### src/rtl/adc_scan_controller.sv
// adc_scan_controller
//   Sweeps a set of serial ADCs that share one sclk and have their own cs_n
//   and sdata lines. Each selected channel goes through a track phase, a run
//   of leading-zero clocks and an MSB-first data read. The result is offset
//   corrected, windowed, optionally inverted, and written to a downstream FIFO.
//
//   Optional feature: define ADC_SATURATE_EN to clamp instead of wrap. A
//   negative difference becomes 0, and a difference above the output window
//   becomes all ones (the clamp is applied before inversion).
//
// Ports
//   clk, reset           clock; synchronous active-high reset
//   capture_start        single-cycle sweep request
//   channel_mask         channels converted per sweep (latched at sweep start)
//   track_counts         track duration in clk cycles (0 behaves as 1)
//   offset               value subtracted from every result
//   sdata                serial data, one bit per ADC
//   fifo_full            downstream FIFO cannot accept a write
//   fifo_write_enable    one-cycle write strobe
//   fifo_write_data      processed result
//   fifo_write_chan      channel index of the result
//   sclk                 ADC serial clock (clk/2 while active, idles high)
//   cs_n                 per-ADC chip select, active low, at most one low
//   sample_done          one-cycle pulse at the end of each track phase
//   busy                 high whenever the controller is not idle
//   capture_requested    single-deep pending sweep request
//   adc_state            current state (IDLE=0 TRACK=1 ZEROS=2 READ=3 WAIT_FIFO=4)
module adc_scan_controller #(
  parameter int unsigned NUM_CH     = 2,
  parameter int unsigned DATA_BITS  = 12,
  parameter int unsigned ZERO_BITS  = 3,
  parameter int unsigned OUT_BITS   = 8,
  parameter int unsigned OUT_LSB    = 1,
  parameter int unsigned INVERT     = 1,
  parameter int unsigned TIMER_BITS = 8
) (
  input  logic                                         clk,
  input  logic                                         reset,
  input  logic                                         capture_start,
  input  logic [NUM_CH-1:0]                            channel_mask,
  input  logic [TIMER_BITS-1:0]                        track_counts,
  input  logic [DATA_BITS-1:0]                         offset,
  input  logic [NUM_CH-1:0]                            sdata,
  input  logic                                         fifo_full,
  output logic                                         fifo_write_enable,
  output logic [OUT_BITS-1:0]                          fifo_write_data,
  output logic [((NUM_CH > 1) ? $clog2(NUM_CH) : 1)-1:0] fifo_write_chan,
  output logic                                         sclk,
  output logic [NUM_CH-1:0]                            cs_n,
  output logic                                         sample_done,
  output logic                                         busy,
  output logic                                         capture_requested,
  output logic [2:0]                                   adc_state
);

  localparam int unsigned CH_W   = (NUM_CH > 1) ? $clog2(NUM_CH) : 1;
  localparam int unsigned CNT_MN = $clog2(2 * (DATA_BITS + ZERO_BITS) + 2);
  localparam int unsigned CNT_W  = (TIMER_BITS > CNT_MN) ? TIMER_BITS : CNT_MN;
`ifdef ADC_SATURATE_EN
  localparam int unsigned WIN_TOP = OUT_LSB + OUT_BITS;
`endif

  localparam logic [2:0] S_IDLE      = 3'd0;
  localparam logic [2:0] S_TRACK     = 3'd1;
  localparam logic [2:0] S_ZEROS     = 3'd2;
  localparam logic [2:0] S_READ      = 3'd3;
  localparam logic [2:0] S_WAIT_FIFO = 3'd4;

  localparam logic [CNT_W-1:0] ZERO_LAST = CNT_W'(2 * ZERO_BITS - 1);
  localparam logic [CNT_W-1:0] READ_LAST = CNT_W'(2 * DATA_BITS);

  logic [2:0]           state, state_d;
  logic [CNT_W-1:0]     timer, timer_d;
  logic [NUM_CH-1:0]    mask, mask_d;
  logic [CH_W-1:0]      ch, ch_d;
  logic [DATA_BITS-1:0] data, data_d;
  logic [OUT_BITS-1:0]  result, result_d;
  logic                 req_d, sclk_d, we_d, sd_d, busy_d;
  logic [NUM_CH-1:0]    cs_n_d;
  logic [OUT_BITS-1:0]  wdata_d;
  logic [CH_W-1:0]      wchan_d;

  logic [CNT_W-1:0]     track_last;
  logic [DATA_BITS-1:0] diff;
  logic [OUT_BITS-1:0]  window, processed;
  logic [CH_W:0]        first_sel, next_sel;
  logic                 handoff;
  logic [OUT_BITS-1:0]  hand_value;

  // Lowest set bit of m at or above index from; returns {valid, index}.
  function automatic logic [CH_W:0] find_set(input logic [NUM_CH-1:0] m, input int from);
    logic [CH_W:0] r;
    r = '0;
    for (int i = int'(NUM_CH) - 1; i >= 0; i--) begin
      if (m[i] && (i >= from)) r = {1'b1, CH_W'(i)};
    end
    return r;
  endfunction

  assign first_sel = find_set(channel_mask, 0);
  assign next_sel  = find_set(mask, int'(ch) + 1);
  assign adc_state = state;

  // Track length of zero is treated as one cycle.
  always_comb begin
    track_last = '0;
    if (track_counts != '0) track_last = CNT_W'(track_counts) - CNT_W'(1);
  end

  // Offset correction, output window and optional inversion.
  always_comb begin
    diff = data - offset;
`ifdef ADC_SATURATE_EN
    if (data < offset) diff = '0;
    window = OUT_BITS'(diff >> OUT_LSB);
    if ((diff >> WIN_TOP) != '0) window = '1;
`else
    window = OUT_BITS'(diff >> OUT_LSB);
`endif
    processed = (INVERT != 0) ? ~window : window;
  end

  // Next-state and next-output logic.
  always_comb begin
    state_d    = state;
    timer_d    = timer;
    mask_d     = mask;
    ch_d       = ch;
    data_d     = data;
    result_d   = result;
    req_d      = capture_requested;
    sclk_d     = sclk;
    cs_n_d     = cs_n;
    we_d       = 1'b0;
    wdata_d    = fifo_write_data;
    wchan_d    = fifo_write_chan;
    sd_d       = 1'b0;
    handoff    = 1'b0;
    hand_value = result;

    if (capture_start && (state != S_IDLE)) req_d = 1'b1;

    case (state)
      S_IDLE: begin
        if (capture_start || capture_requested) begin
          req_d = 1'b0;
          if (first_sel[CH_W]) begin
            state_d = S_TRACK;
            mask_d  = channel_mask;
            ch_d    = first_sel[CH_W-1:0];
            timer_d = '0;
          end
        end
      end
      S_TRACK: begin
        sclk_d = 1'b1;
        cs_n_d = '1;
        if (timer >= track_last) begin
          timer_d = '0;
          sclk_d  = 1'b0;
          cs_n_d  = ~(NUM_CH'(1) << ch);
          sd_d    = 1'b1;
          state_d = (ZERO_BITS == 0) ? S_READ : S_ZEROS;
        end else begin
          timer_d = timer + CNT_W'(1);
        end
      end
      S_ZEROS: begin
        sclk_d = ~sclk;
        if (timer == ZERO_LAST) begin
          state_d = S_READ;
          timer_d = '0;
        end else begin
          timer_d = timer + CNT_W'(1);
        end
      end
      S_READ: begin
        // One extra cycle after the last sample lets the result settle.
        if (timer == READ_LAST) begin
          handoff    = 1'b1;
          hand_value = processed;
        end else begin
          sclk_d  = ~sclk;
          timer_d = timer + CNT_W'(1);
          if (sclk) data_d = DATA_BITS'({data, sdata[ch]});
        end
      end
      S_WAIT_FIFO: begin
        handoff    = 1'b1;
        hand_value = result;
      end
      default: state_d = S_IDLE;
    endcase

    // Result handoff, then next channel, queued sweep or idle.
    if (handoff) begin
      sclk_d   = 1'b1;
      cs_n_d   = '1;
      timer_d  = '0;
      result_d = hand_value;
      if (fifo_full) begin
        state_d = S_WAIT_FIFO;
      end else begin
        we_d    = 1'b1;
        wdata_d = hand_value;
        wchan_d = ch;
        if (next_sel[CH_W]) begin
          state_d = S_TRACK;
          ch_d    = next_sel[CH_W-1:0];
        end else if (capture_requested || capture_start) begin
          req_d = 1'b0;
          if (first_sel[CH_W]) begin
            state_d = S_TRACK;
            mask_d  = channel_mask;
            ch_d    = first_sel[CH_W-1:0];
          end else begin
            state_d = S_IDLE;
          end
        end else begin
          state_d = S_IDLE;
        end
      end
    end

    busy_d = (state_d != S_IDLE);
  end

  // State and output registers.
  always_ff @(posedge clk) begin
    if (reset) begin
      state             <= S_IDLE;
      timer             <= '0;
      mask              <= '0;
      ch                <= '0;
      data              <= '0;
      result            <= '0;
      capture_requested <= 1'b0;
      sclk              <= 1'b1;
      cs_n              <= '1;
      fifo_write_enable <= 1'b0;
      fifo_write_data   <= '0;
      fifo_write_chan   <= '0;
      sample_done       <= 1'b0;
      busy              <= 1'b0;
    end else begin
      state             <= state_d;
      timer             <= timer_d;
      mask              <= mask_d;
      ch                <= ch_d;
      data              <= data_d;
      result            <= result_d;
      capture_requested <= req_d;
      sclk              <= sclk_d;
      cs_n              <= cs_n_d;
      fifo_write_enable <= we_d;
      fifo_write_data   <= wdata_d;
      fifo_write_chan   <= wchan_d;
      sample_done       <= sd_d;
      busy              <= busy_d;
    end
  end

endmodule

### config.mk
export PLATFORM = asap7
export DESIGN_NAME = adc_scan_controller
export DESIGN_NICKNAME = d
export VERILOG_FILES = /design/src/rtl/adc_scan_controller.sv
export SDC_FILE = /design/constraint.sdc
export NUM_CORES = 1
export LEC_CHECK = 0
export ABC_AREA = 0
export BUFFER_PORTS_ARGS = -buffer_cell BUFx2_ASAP7_75t_R
export CAP_MARGIN = 20
export CORE_MARGIN = 1.2
export CORE_UTILIZATION = 47
export CORNER = TC
export CTS_CLUSTER_DIAMETER = 15
export CTS_CLUSTER_SIZE = 10
export DETAILED_ROUTE_END_ITERATION = 16
export PLACE_DENSITY = 0.72
export RECOVER_POWER = 100
export REMOVE_ABC_BUFFERS = 1
export SYNTH_ARGS = -nofsm -noshare
export SYNTH_HDL_FRONTEND = slang
export SYNTH_SLANG_ARGS = --single-unit
### constraint.sdc
# times in ps, capacitances in fF
create_clock -name clk -period 570 [get_ports clk]
set_input_delay 57 -clock clk [delete_from_list [all_inputs] [get_ports clk]]
set_output_delay 57 -clock clk [all_outputs]
set_load 1 [all_outputs]
==> out/metrics.cfg, run 1 <==
[status]
status=complete, no violations

[synthesis]
yosys_warnings=1
synth_cell_types=38
yosysTopAreaCell=DFFHQNx1
ys_top_cells_by_area=DFFHQNx1, NAND2x1, OA211x2, INVx1, AO21x1
synth_comb_area_leader=simple AND/OR/NAND/NOR gates
synth_fa_ha_area_share_pct=4.954
seq_area_frac_synth_pct=35.33
synth_top_area_share_pct=35.33
syn_avg_cell_area_sq_um=0.1249
synth_flop_cell=DFFHQNx1
synthSimpleGateAreaFrac_pct=24.35
yosysMostFrequentCell=INVx1
synth_compound_area_share_pct=21.93
ys_seq_elements=46
synthXorXnorAreaFrac_pct=4.685
synthCells=304
synth.cell_area_sq_um=37.97
async_flop_share_pct=0
yosys-top-cells-count=INVx1, DFFHQNx1, NAND2x1, AO21x1, OA211x2

[sta]
period_minus_slack_ps=494.1
fmax_mhz=2024
skew_ps=6.500
slew_headroom_pct=48.13
hold_viol=0
setup-violations-final=0
finalCritPeriodShare_pct=86.68
rsz0062_at_grt=no
fin_ws_ps=75.90
fin_setup_tns_ps=0
slew_violations=0
tightest_slew_ps=166.0

[final_layout]
area_delta_synth_final_pct=13.25
final_nets=377
postLayoutCellArea_sq_um=43.00
n_antenna_cell=0
final-instance-count-excl-fill=408
layout-drive-gt1-share_pct=33.72

[critical_path]
crit_slowest_cell=DFFHQNx1
crit_top_cell=FAx1
crit_family=adder cells
rr_startpoint=data[0]
crit_cells=18
r2r-end=fifo_write_data[6]
rrSetupSlack_ps=76
reg2regPathDepth=18
worstPathArrival_ps=540
crit_required_ps=616
cp_max_fo=3
cp-endpoint=fifo_write_data[6]
cp-startpoint=data[0]
cpPeakStageDelay_ps=74
cp_num_buf_inv=5
critPathKind=reg2reg
end_kind=register
path_cells=NAND2x1, FAx1, INVx1, FAx1, INVx1, FAx1, INVx1, FAx1, INVx1, FAx1, INVx1, FAx1, XOR2x2, XNOR2x2, AND3x1, AO21x1, NAND2x1, OA211x2
start_kind=register

[placement]
pre_cts_slack_ps=80.58
place_congestion=0.5193
dp_hpwl_um=502.6
placed_area_sq_um=42.02
portBuffers=43
post-place-cells=400

[power]
power.density_nw_per_um2=4456
vdd_drop_max_mv=1.258
leakage_nw=38.41

[route]
wl_m4_um=54
wl_m3_um=324
wl_m2_um=264
vias=2696
dr.pass1.iters=2
final_antenna_net_count=0
drt_iter0_drc=109
drc=0
routed_wl_um=676
via_per_inst=6.608
wl_per_cell_um=1.657

[clock_network]
ctsResizeCount=0
post-cts-setup-buffers=0
htreeDepth=2
clock_latency_ps=60
root_buffer=BUFx2
cts-hold-fix-buffers=0
cts_buffers=5
clkSlewWorstSetupHoldPaths_ps=50
clockBufferDepth=2
cts.sinks=46
cts_tree=built

[die]
die_area_sq_um=129.7
die_x_um=11.39
rows=32
die_h_um=11.39
start_util_pct=49.32
coreArea_sq_um=76.98
pin_count=47

[global_routing]
grt_pass1_vias=2609
grt_first_pass_wirelength_um=1140
grt_usage_pct=6.757
grt_max_degree=26
grt-ovfl-total=0

[worst_hold_path]
hold_class=in2reg

[flow_run]
maxCapViolations=0

layout make-up:
| type | instances | area (sq um) |
|---|---|---|
| Tap cell | 64 | 1.866 |
| Multi-Input combinational cell | 195 | 21.23 |
| Clock buffer | 6 | 0.8019 |
| Fill cell | 443 | 33.99 |
| Clock inverter | 2 | 0.2187 |
| Timing Repair Buffer | 45 | 3.281 |
| Inverter | 50 | 2.187 |
| Sequential cell | 46 | 13.41 |
how the worst min path moves through the flow:
stage / endpoint / startpoint / slack (ps) / depth (start not counted)
floorplan: mask[1] / mask[1] / 53 / 1
global placement: mask[1] / mask[1] / 57 / 1
detailed placement: mask[1] / mask[1] / 57 / 1
CTS: adc_state[2] / fifo_full / 15 / 3
global route: adc_state[2] / fifo_full / 15 / 3
finish: adc_state[2] / fifo_full / 16 / 3
cells in the final DEF (no fill, tap or decap), types with 2 or more instances in the layout:
master	n
INVx1	50
BUFx2	50
DFFHQNx1	46
NAND2x1	28
AO21x1	20
OA211x2	20
NOR2x1	18
OR3x1	14
AND3x1	11
AND2x2	9
AND4x1	8
OR2x2	6
XNOR2x2	6
FAx1	6
MAJx2	5
OA21x2	5
OAI21x1	5
AOI21x1	4
XOR2x2	4
AO221x1	4
OR4x1	3
AOI221x1	2
OA22x2	2
AO22x1	2
AND5x1	2
AOI211x1	2
power by group:
group	total [mW]	switching, mW	internal (mW)
Combinational	0.0287	0.0146	0.0140
Clock	0.0645	0.0357	0.0288
Sequential	0.0984	0.00170	0.0967
Total	0.192	0.0520	0.140
worst reg2reg max path, stage by stage (launching register included):
cell and delay (ps):
DFFHQNx1 74, NAND2x1 17, FAx1 22, INVx1 18, FAx1 22, INVx1 17
FAx1 22, INVx1 17, FAx1 23, INVx1 17, FAx1 31, INVx1 20
FAx1 27, XOR2x2 30, XNOR2x2 34, AND3x1 17, AO21x1 28, NAND2x1 14
OA211x2 31
cell families (layout without fill, tap and decap cells):
family | count (synthesis) | in the layout
AO/OA/AOI/OAI | 71 | 71
XOR/XNOR | 11 | 11
adder cells (fa/ha/maj) | 11 | 11
buffers and inverters | 63 | 103
flip-flops | 46 | 46
AND/OR/NAND/NOR | 102 | 102
flip-flops by register name (all words and copies together) (netlist names), 2 cells and up:
signal           count
adc_state            3
timer                8
cs_n                 2
result               8
data                 9
fifo_write_data      8
routing by layer:
metal | global-route usage (%) | share of wire [%] | up-vias
M5 | 2.268 | 4.9 | 0
M7 | 0 | 0 | -
M1 | - | - | 1096
M6 | 0 | 0 | 0
M2 | 15.11 | 39 | 1433
M3 | 13.30 | 48 | 134
M4 | 2.190 | 8.0 | 33
stage by stage:
step | power, mW | hold WS, ps | util, %
floorplan | 0.1236 | 53.40 | -
CTS | 0.1928 | 14.81 | 55.91
detailed placement | 0.1315 | 56.93 | 54.58
global route | 0.1973 | 14.52 | 55.85
finish | 0.1916 | 16.04 | 55.85
global placement | 0.1313 | 56.52 | 54.58
Note: power is estimated with default switching activity, not from simulation.
==> inputs of run 2 (changes only) <==
--- a/config.mk
+++ b/config.mk
@@ -5,16 +5,17 @@
 export SDC_FILE = /design/constraint.sdc
 export NUM_CORES = 1
 export LEC_CHECK = 0
-export ABC_AREA = 0
+export ABC_AREA = 1
 export BUFFER_PORTS_ARGS = -buffer_cell BUFx2_ASAP7_75t_R
 export CAP_MARGIN = 20
+export CORE_ASPECT_RATIO = 0.5
 export CORE_MARGIN = 1.2
 export CORE_UTILIZATION = 47
 export CORNER = TC
 export CTS_CLUSTER_DIAMETER = 15
 export CTS_CLUSTER_SIZE = 10
 export DETAILED_ROUTE_END_ITERATION = 16
-export PLACE_DENSITY = 0.72
+export PLACE_DENSITY = 0.71
 export RECOVER_POWER = 100
 export REMOVE_ABC_BUFFERS = 1
 export SYNTH_ARGS = -nofsm -noshare
==> run 2 against run 1 <==
Against the previous run: cell count grew 18%; utilization fell by 3.0 points; wire length rose by 10%; die area up 16%; count of clock-buffer cells in the layout is the same; clock skew decreased by 3.1 ps; via count increased by 12%; first-iteration DRC count down 45%; area after synthesis is 18% higher; combinational power grew 32%; critical endpoint is now fifo_write_data[7]; largest power group unchanged.
==> out/metrics.cfg, run 2 <==
[status]
status=complete, no violations

[placement]
dp_hpwl_um=594.3
portBuffers=43
place_congestion=0.5479

[power]
p_sw_uw=57.56
power.share.combinational_pct=20.0
power.density_nw_per_um2=3882
p_clk_share_pct=27.9
internal-power_uw=132.5
vdd_drop_max_mv=1.101
swShare_pct=30.29
seq_power_share_pct=52.1
leakage_nw=41.92

[die]
start_util_pct=48.38
die_x_um=16.21
die_area_sq_um=150.8
coreArea_sq_um=92.58
rows=25
die_h_um=9.303
pin_count=47

[route]
wl_per_cell_um=1.550
dr.pass1.iters=2
drt_iter0_drc=60
drc=0
vias=3007
via_per_inst=6.265
routed_wl_um=744
final_antenna_net_count=0

[critical_path]
crit_required_ps=614
r2r-end=fifo_write_data[7]
cp-endpoint=fifo_write_data[7]
end_kind=register
rrSetupSlack_ps=76
worstPathArrival_ps=538
cp-startpoint=adc_state[2]
cp_max_fo=16
rr_startpoint=adc_state[2]
start_kind=register
reg2regPathDepth=9
critPathKind=reg2reg

[sta]
finalCritPeriodShare_pct=86.58
hold_viol=0
fmax_mhz=2026
period_minus_slack_ps=493.5
holdWs_ps=38.65
slew_headroom_pct=56.31
slew_violations=0
rsz0062_at_grt=no
fin_setup_tns_ps=0
setup-violations-final=0
skew_ps=3.425
tightest_slew_ps=139.8

[synthesis]
yosysMostFrequentCell=INVx1
seq_area_frac_synth_pct=29.95
synth_top_area_share_pct=29.95
synth_cell_types=35
synth_flop_cell=DFFHQNx1
yosys_warnings=1
syn_avg_cell_area_sq_um=0.1154
synth.cell_area_sq_um=44.79
synthCells=388
ys_top_cells_by_area=DFFHQNx1, AOI21x1, INVx1, NOR2x1, NAND2x1
yosys-top-cells-count=INVx1, DFFHQNx1, NOR2x1, AOI21x1, NAND2x1
yosysTopAreaCell=DFFHQNx1
ys_seq_elements=46
async_flop_share_pct=0

[final_layout]
fill_cells=519
seq_area_sq_um=13.41
final_common_cell=INVx1
area_delta_synth_final_pct=9.309
n_antenna_cell=0
mostFrequentLayoutCells=INVx1, DFFHQNx1, BUFx2
utilization_pct=52.88
top_register=data
largest_reg_flops=9
layout-drive-gt1-share_pct=23.95
final_nets=463
multi_input_area_sq_um=26.05

[clock_network]
cts_tree=built
clkSlewWorstSetupHoldPaths_ps=27
root_buffer=BUFx4
cts.sinks=46
cts-hold-fix-buffers=0
clockBufferDepth=2
post-cts-setup-buffers=0
htreeDepth=2
cts_buffers=5
clock_latency_ps=58
ctsResizeCount=0

[flow_run]
maxCapViolations=0

[global_routing]
grt_pass1_vias=2892
grt_max_degree=22
grt_usage_pct=6.396
grt_first_pass_wirelength_um=1272
grt-ovfl-total=0

[worst_hold_path]
hold_class=in2reg
min_from=channel_mask[1]

==> run 2: layer usage <==
metal | wire, um | global-route usage [%]
M7 | 0 | 0
M6 | 0 | 0
M5 | 28 | 1.999
M4 | 42 | 1.860
M3 | 355 | 12.73
M2 | 318 | 14.38
==> run 2: how the worst min path moves through the flow <==
stage | cells after the start | to | slack, ps
finish | 4 | mask[1] | 39
global route | 4 | mask[1] | 36
CTS | 4 | mask[1] | 37
detailed placement | 1 | fifo_write_data[4] | 53
global placement | 1 | fifo_write_data[1] | 53
floorplan | 1 | fifo_write_chan | 51
==> run 2: cells by family (layout without fill, tap and decap cells) <==
| logic type | after synthesis | after routing | synth area share (%) |
|---|---|---|---|
| simple gates | 116 | 116 | 25.88 |
| compound gates | 108 | 108 | 26.50 |
| buf+inv | 102 | 144 | 11.36 |
| flops | 46 | 46 | 29.95 |
| xor+xnor | 10 | 10 | 3.581 |
| fa+ha+maj | 6 | 6 | 2.734 |
==> run 2: metrics by stage <==
| step | worst slack, ps | cells | area, sq um | power [mW] |
|---|---|---|---|---|
| 5_1_grt | 50.18 | 480 | 48.96 | 0.1961 |
| 3_3_place_gp | 112.4 | 472 | 48.54 | 0.1414 |
| 2_1_floorplan | 131.3 | 379 | 43.94 | 0.1326 |
| 6_report | 76.48 | 480 | 48.96 | 0.1901 |
| 3_5_place_dp | 103.8 | 472 | 48.54 | 0.1416 |
| 4_1_cts | 107.0 | 480 | 49.31 | 0.1912 |
==> run 2: layout make-up <==
type                    count  share of cell area (%)
multi-input cells         240                   53.22
flip-flops and latches     46                   27.40
inverters                  93                   8.428
repair buffers             43                   6.403
well taps                  50                   2.978
clock buffers               6                   1.281
clock inverters             2                  0.2978
==> run 2: power groups by stage <==
stage	combinational (mW)	sequential [mW]	clock, mW
after global placement	0.0382	0.103	0
after floorplan	0.0296	0.103	0
after detailed placement	0.0383	0.103	0
after global routing	0.0403	0.0992	0.0566
after CTS	0.0385	0.0991	0.0537
final	0.0380	0.0991	0.0529
==> run 2: critical path, cell delays in order, from the launching register on <==
cell and delay (ps):
DFFHQNx1 73, INVx1 32, NOR2x1 36, NAND2x2 19
NOR2x1 68, AOI21x1 54, NOR2x1 67, INVx1 71
AO21x1 42, AOI21x1 13
==> inputs of run 3 (changes only) <==
--- a/config.mk
+++ b/config.mk
@@ -15,7 +15,7 @@
 export CTS_CLUSTER_DIAMETER = 15
 export CTS_CLUSTER_SIZE = 10
 export DETAILED_ROUTE_END_ITERATION = 16
-export PLACE_DENSITY = 0.71
+export PLACE_DENSITY = 0.69
 export RECOVER_POWER = 100
 export REMOVE_ABC_BUFFERS = 1
 export SYNTH_ARGS = -nofsm -noshare
==> run 3 against run 2 <==
Against the previous run: cell count is the same; setup slack improved by 2.4 ps; count of clock-buffer cells in the layout stayed put; die area unchanged; clock power increased by 36%; wire length down 2.4%; register-to-register slack improved by 2 ps; maximum frequency is 0.48% higher; design area increased by 0.80%; sequential power barely moved; critical endpoint unchanged; highest routed layer unchanged.
==> out/metrics.cfg, run 3 (synthesis gave the netlist of run 2 again) <==
[status]
status=complete, no violations

[clock_network]
cts-hold-fix-buffers=0
clkSlewWorstSetupHoldPaths_ps=30
clockBufferDepth=2
htreeDepth=2
cts_tree=built
cts_buffers=5
cts.sinks=46
clock_latency_ps=59
root_buffer=BUFx4
post-cts-setup-buffers=0
ctsResizeCount=0

[critical_path]
cp_max_fo=16
start_kind=register
worstPathArrival_ps=537
crit_required_ps=615
cp-startpoint=timer[2]
critPathKind=reg2reg
rr_startpoint=timer[2]
end_kind=register
reg2regPathDepth=8

[route]
dr.pass1.iters=3
wl_m2_um=318
top_layer_used=M5
wl_per_cell_um=1.513
drc=0
routed_wl_um=726
final_antenna_net_count=0
wl_m3_um=344
vias=2967
drt_iter0_drc=43
via_per_inst=6.181
wl_m4_um=32

[final_layout]
final_common_cell=INVx1
final-instance-count-excl-fill=480
multi_input_area_sq_um=26.05
final_nets=463
layout-drive-gt1-share_pct=23.95
largest_reg_flops=9
fill_cells=536
mostFrequentLayoutCells=INVx1, DFFHQNx1, BUFx2
seq_area_sq_um=13.41
postLayoutCellArea_sq_um=49.35
n_antenna_cell=0
utilization_pct=53.31
area_delta_synth_final_pct=10.19
top_register=data

[sta]
rsz0062_at_grt=no
skew_ps=3.795
fin_setup_tns_ps=0
hold_viol=0
tightest_slew_ps=137.5
fmax_mhz=2036
fin_ws_ps=78.85
slew_violations=0
holdWs_ps=35.05
slew_headroom_pct=57.05
period_minus_slack_ps=491.2
setup-violations-final=0
finalCritPeriodShare_pct=86.17

[die]
die_area_sq_um=150.8
die_x_um=16.21
start_util_pct=48.38
rows=25
coreArea_sq_um=92.58
pin_count=47
die_h_um=9.303

[global_routing]
grt_max_degree=22
grt_usage_pct=6.143
grt-ovfl-total=0
grt_first_pass_wirelength_um=1235
grt_pass1_vias=2894

[worst_hold_path]
hold_class=in2reg
hold_path_depth=4
min_from=channel_mask[1]

[placement]
place_congestion=0.5349
portBuffers=43
placed_area_sq_um=48.54
post-place-cells=472
pre_cts_slack_ps=109.4
dp_hpwl_um=579.9

[power]
power.total_uw=208.8
leakage_nw=42.62
power.density_nw_per_um2=4230
vdd_drop_max_mv=1.359

[flow_run]
maxCapViolations=0

-- run 3: cell count changes in the layout (fill, tap and decap cells not counted) --
cell,delta
BUFx24,+1
BUFx4f,-1
INVx3,-2
INVx5,+1
INVx6,+1
-- run 3: power breakdown --
group | total (mW) | switching (mW) | internal [mW]
sequential | 0.0990 | 0.00166 | 0.0973
combinational | 0.0379 | 0.0234 | 0.0144
clock | 0.0719 | 0.0361 | 0.0358
total | 0.209 | 0.0612 | 0.148
-- run 3: final timing paths --
kind / endpoint / slack [ps]
max: fifo_write_data[7] / 79
min: mask[1] / 35
max reg2reg: fifo_write_data[7] / 79
min reg2reg: fifo_write_data[2] / 52
-- run 3: final cells by class --
| class | instances | area share (%) |
|---|---|---|
| inverters | 93 | 8.360 |
| clock buffers | 6 | 1.920 |
| clock inverters | 2 | 0.4431 |
| flip-flops and latches | 46 | 27.18 |
| multi-input cells | 240 | 52.79 |
| well taps | 50 | 2.954 |
| repair buffers | 43 | 6.352 |
-- run 3: metal layers --
layer | track usage (%) | vias up
M7 | 0 | -
M6 | 0 | 0
M5 | 1.777 | 0
M4 | 1.809 | 36
M3 | 12.30 | 83
M2 | 13.84 | 1565
M1 | - | 1283
-- run 3: critical path: stages, from the launching register on --
cell      delay [ps]
DFFHQNx1          89
NAND2x1           16
OR5x1             59
NOR2x1            70
AOI21x1           53
NOR2x1            64
INVx1             69
AO21x1            41
AOI21x1           13
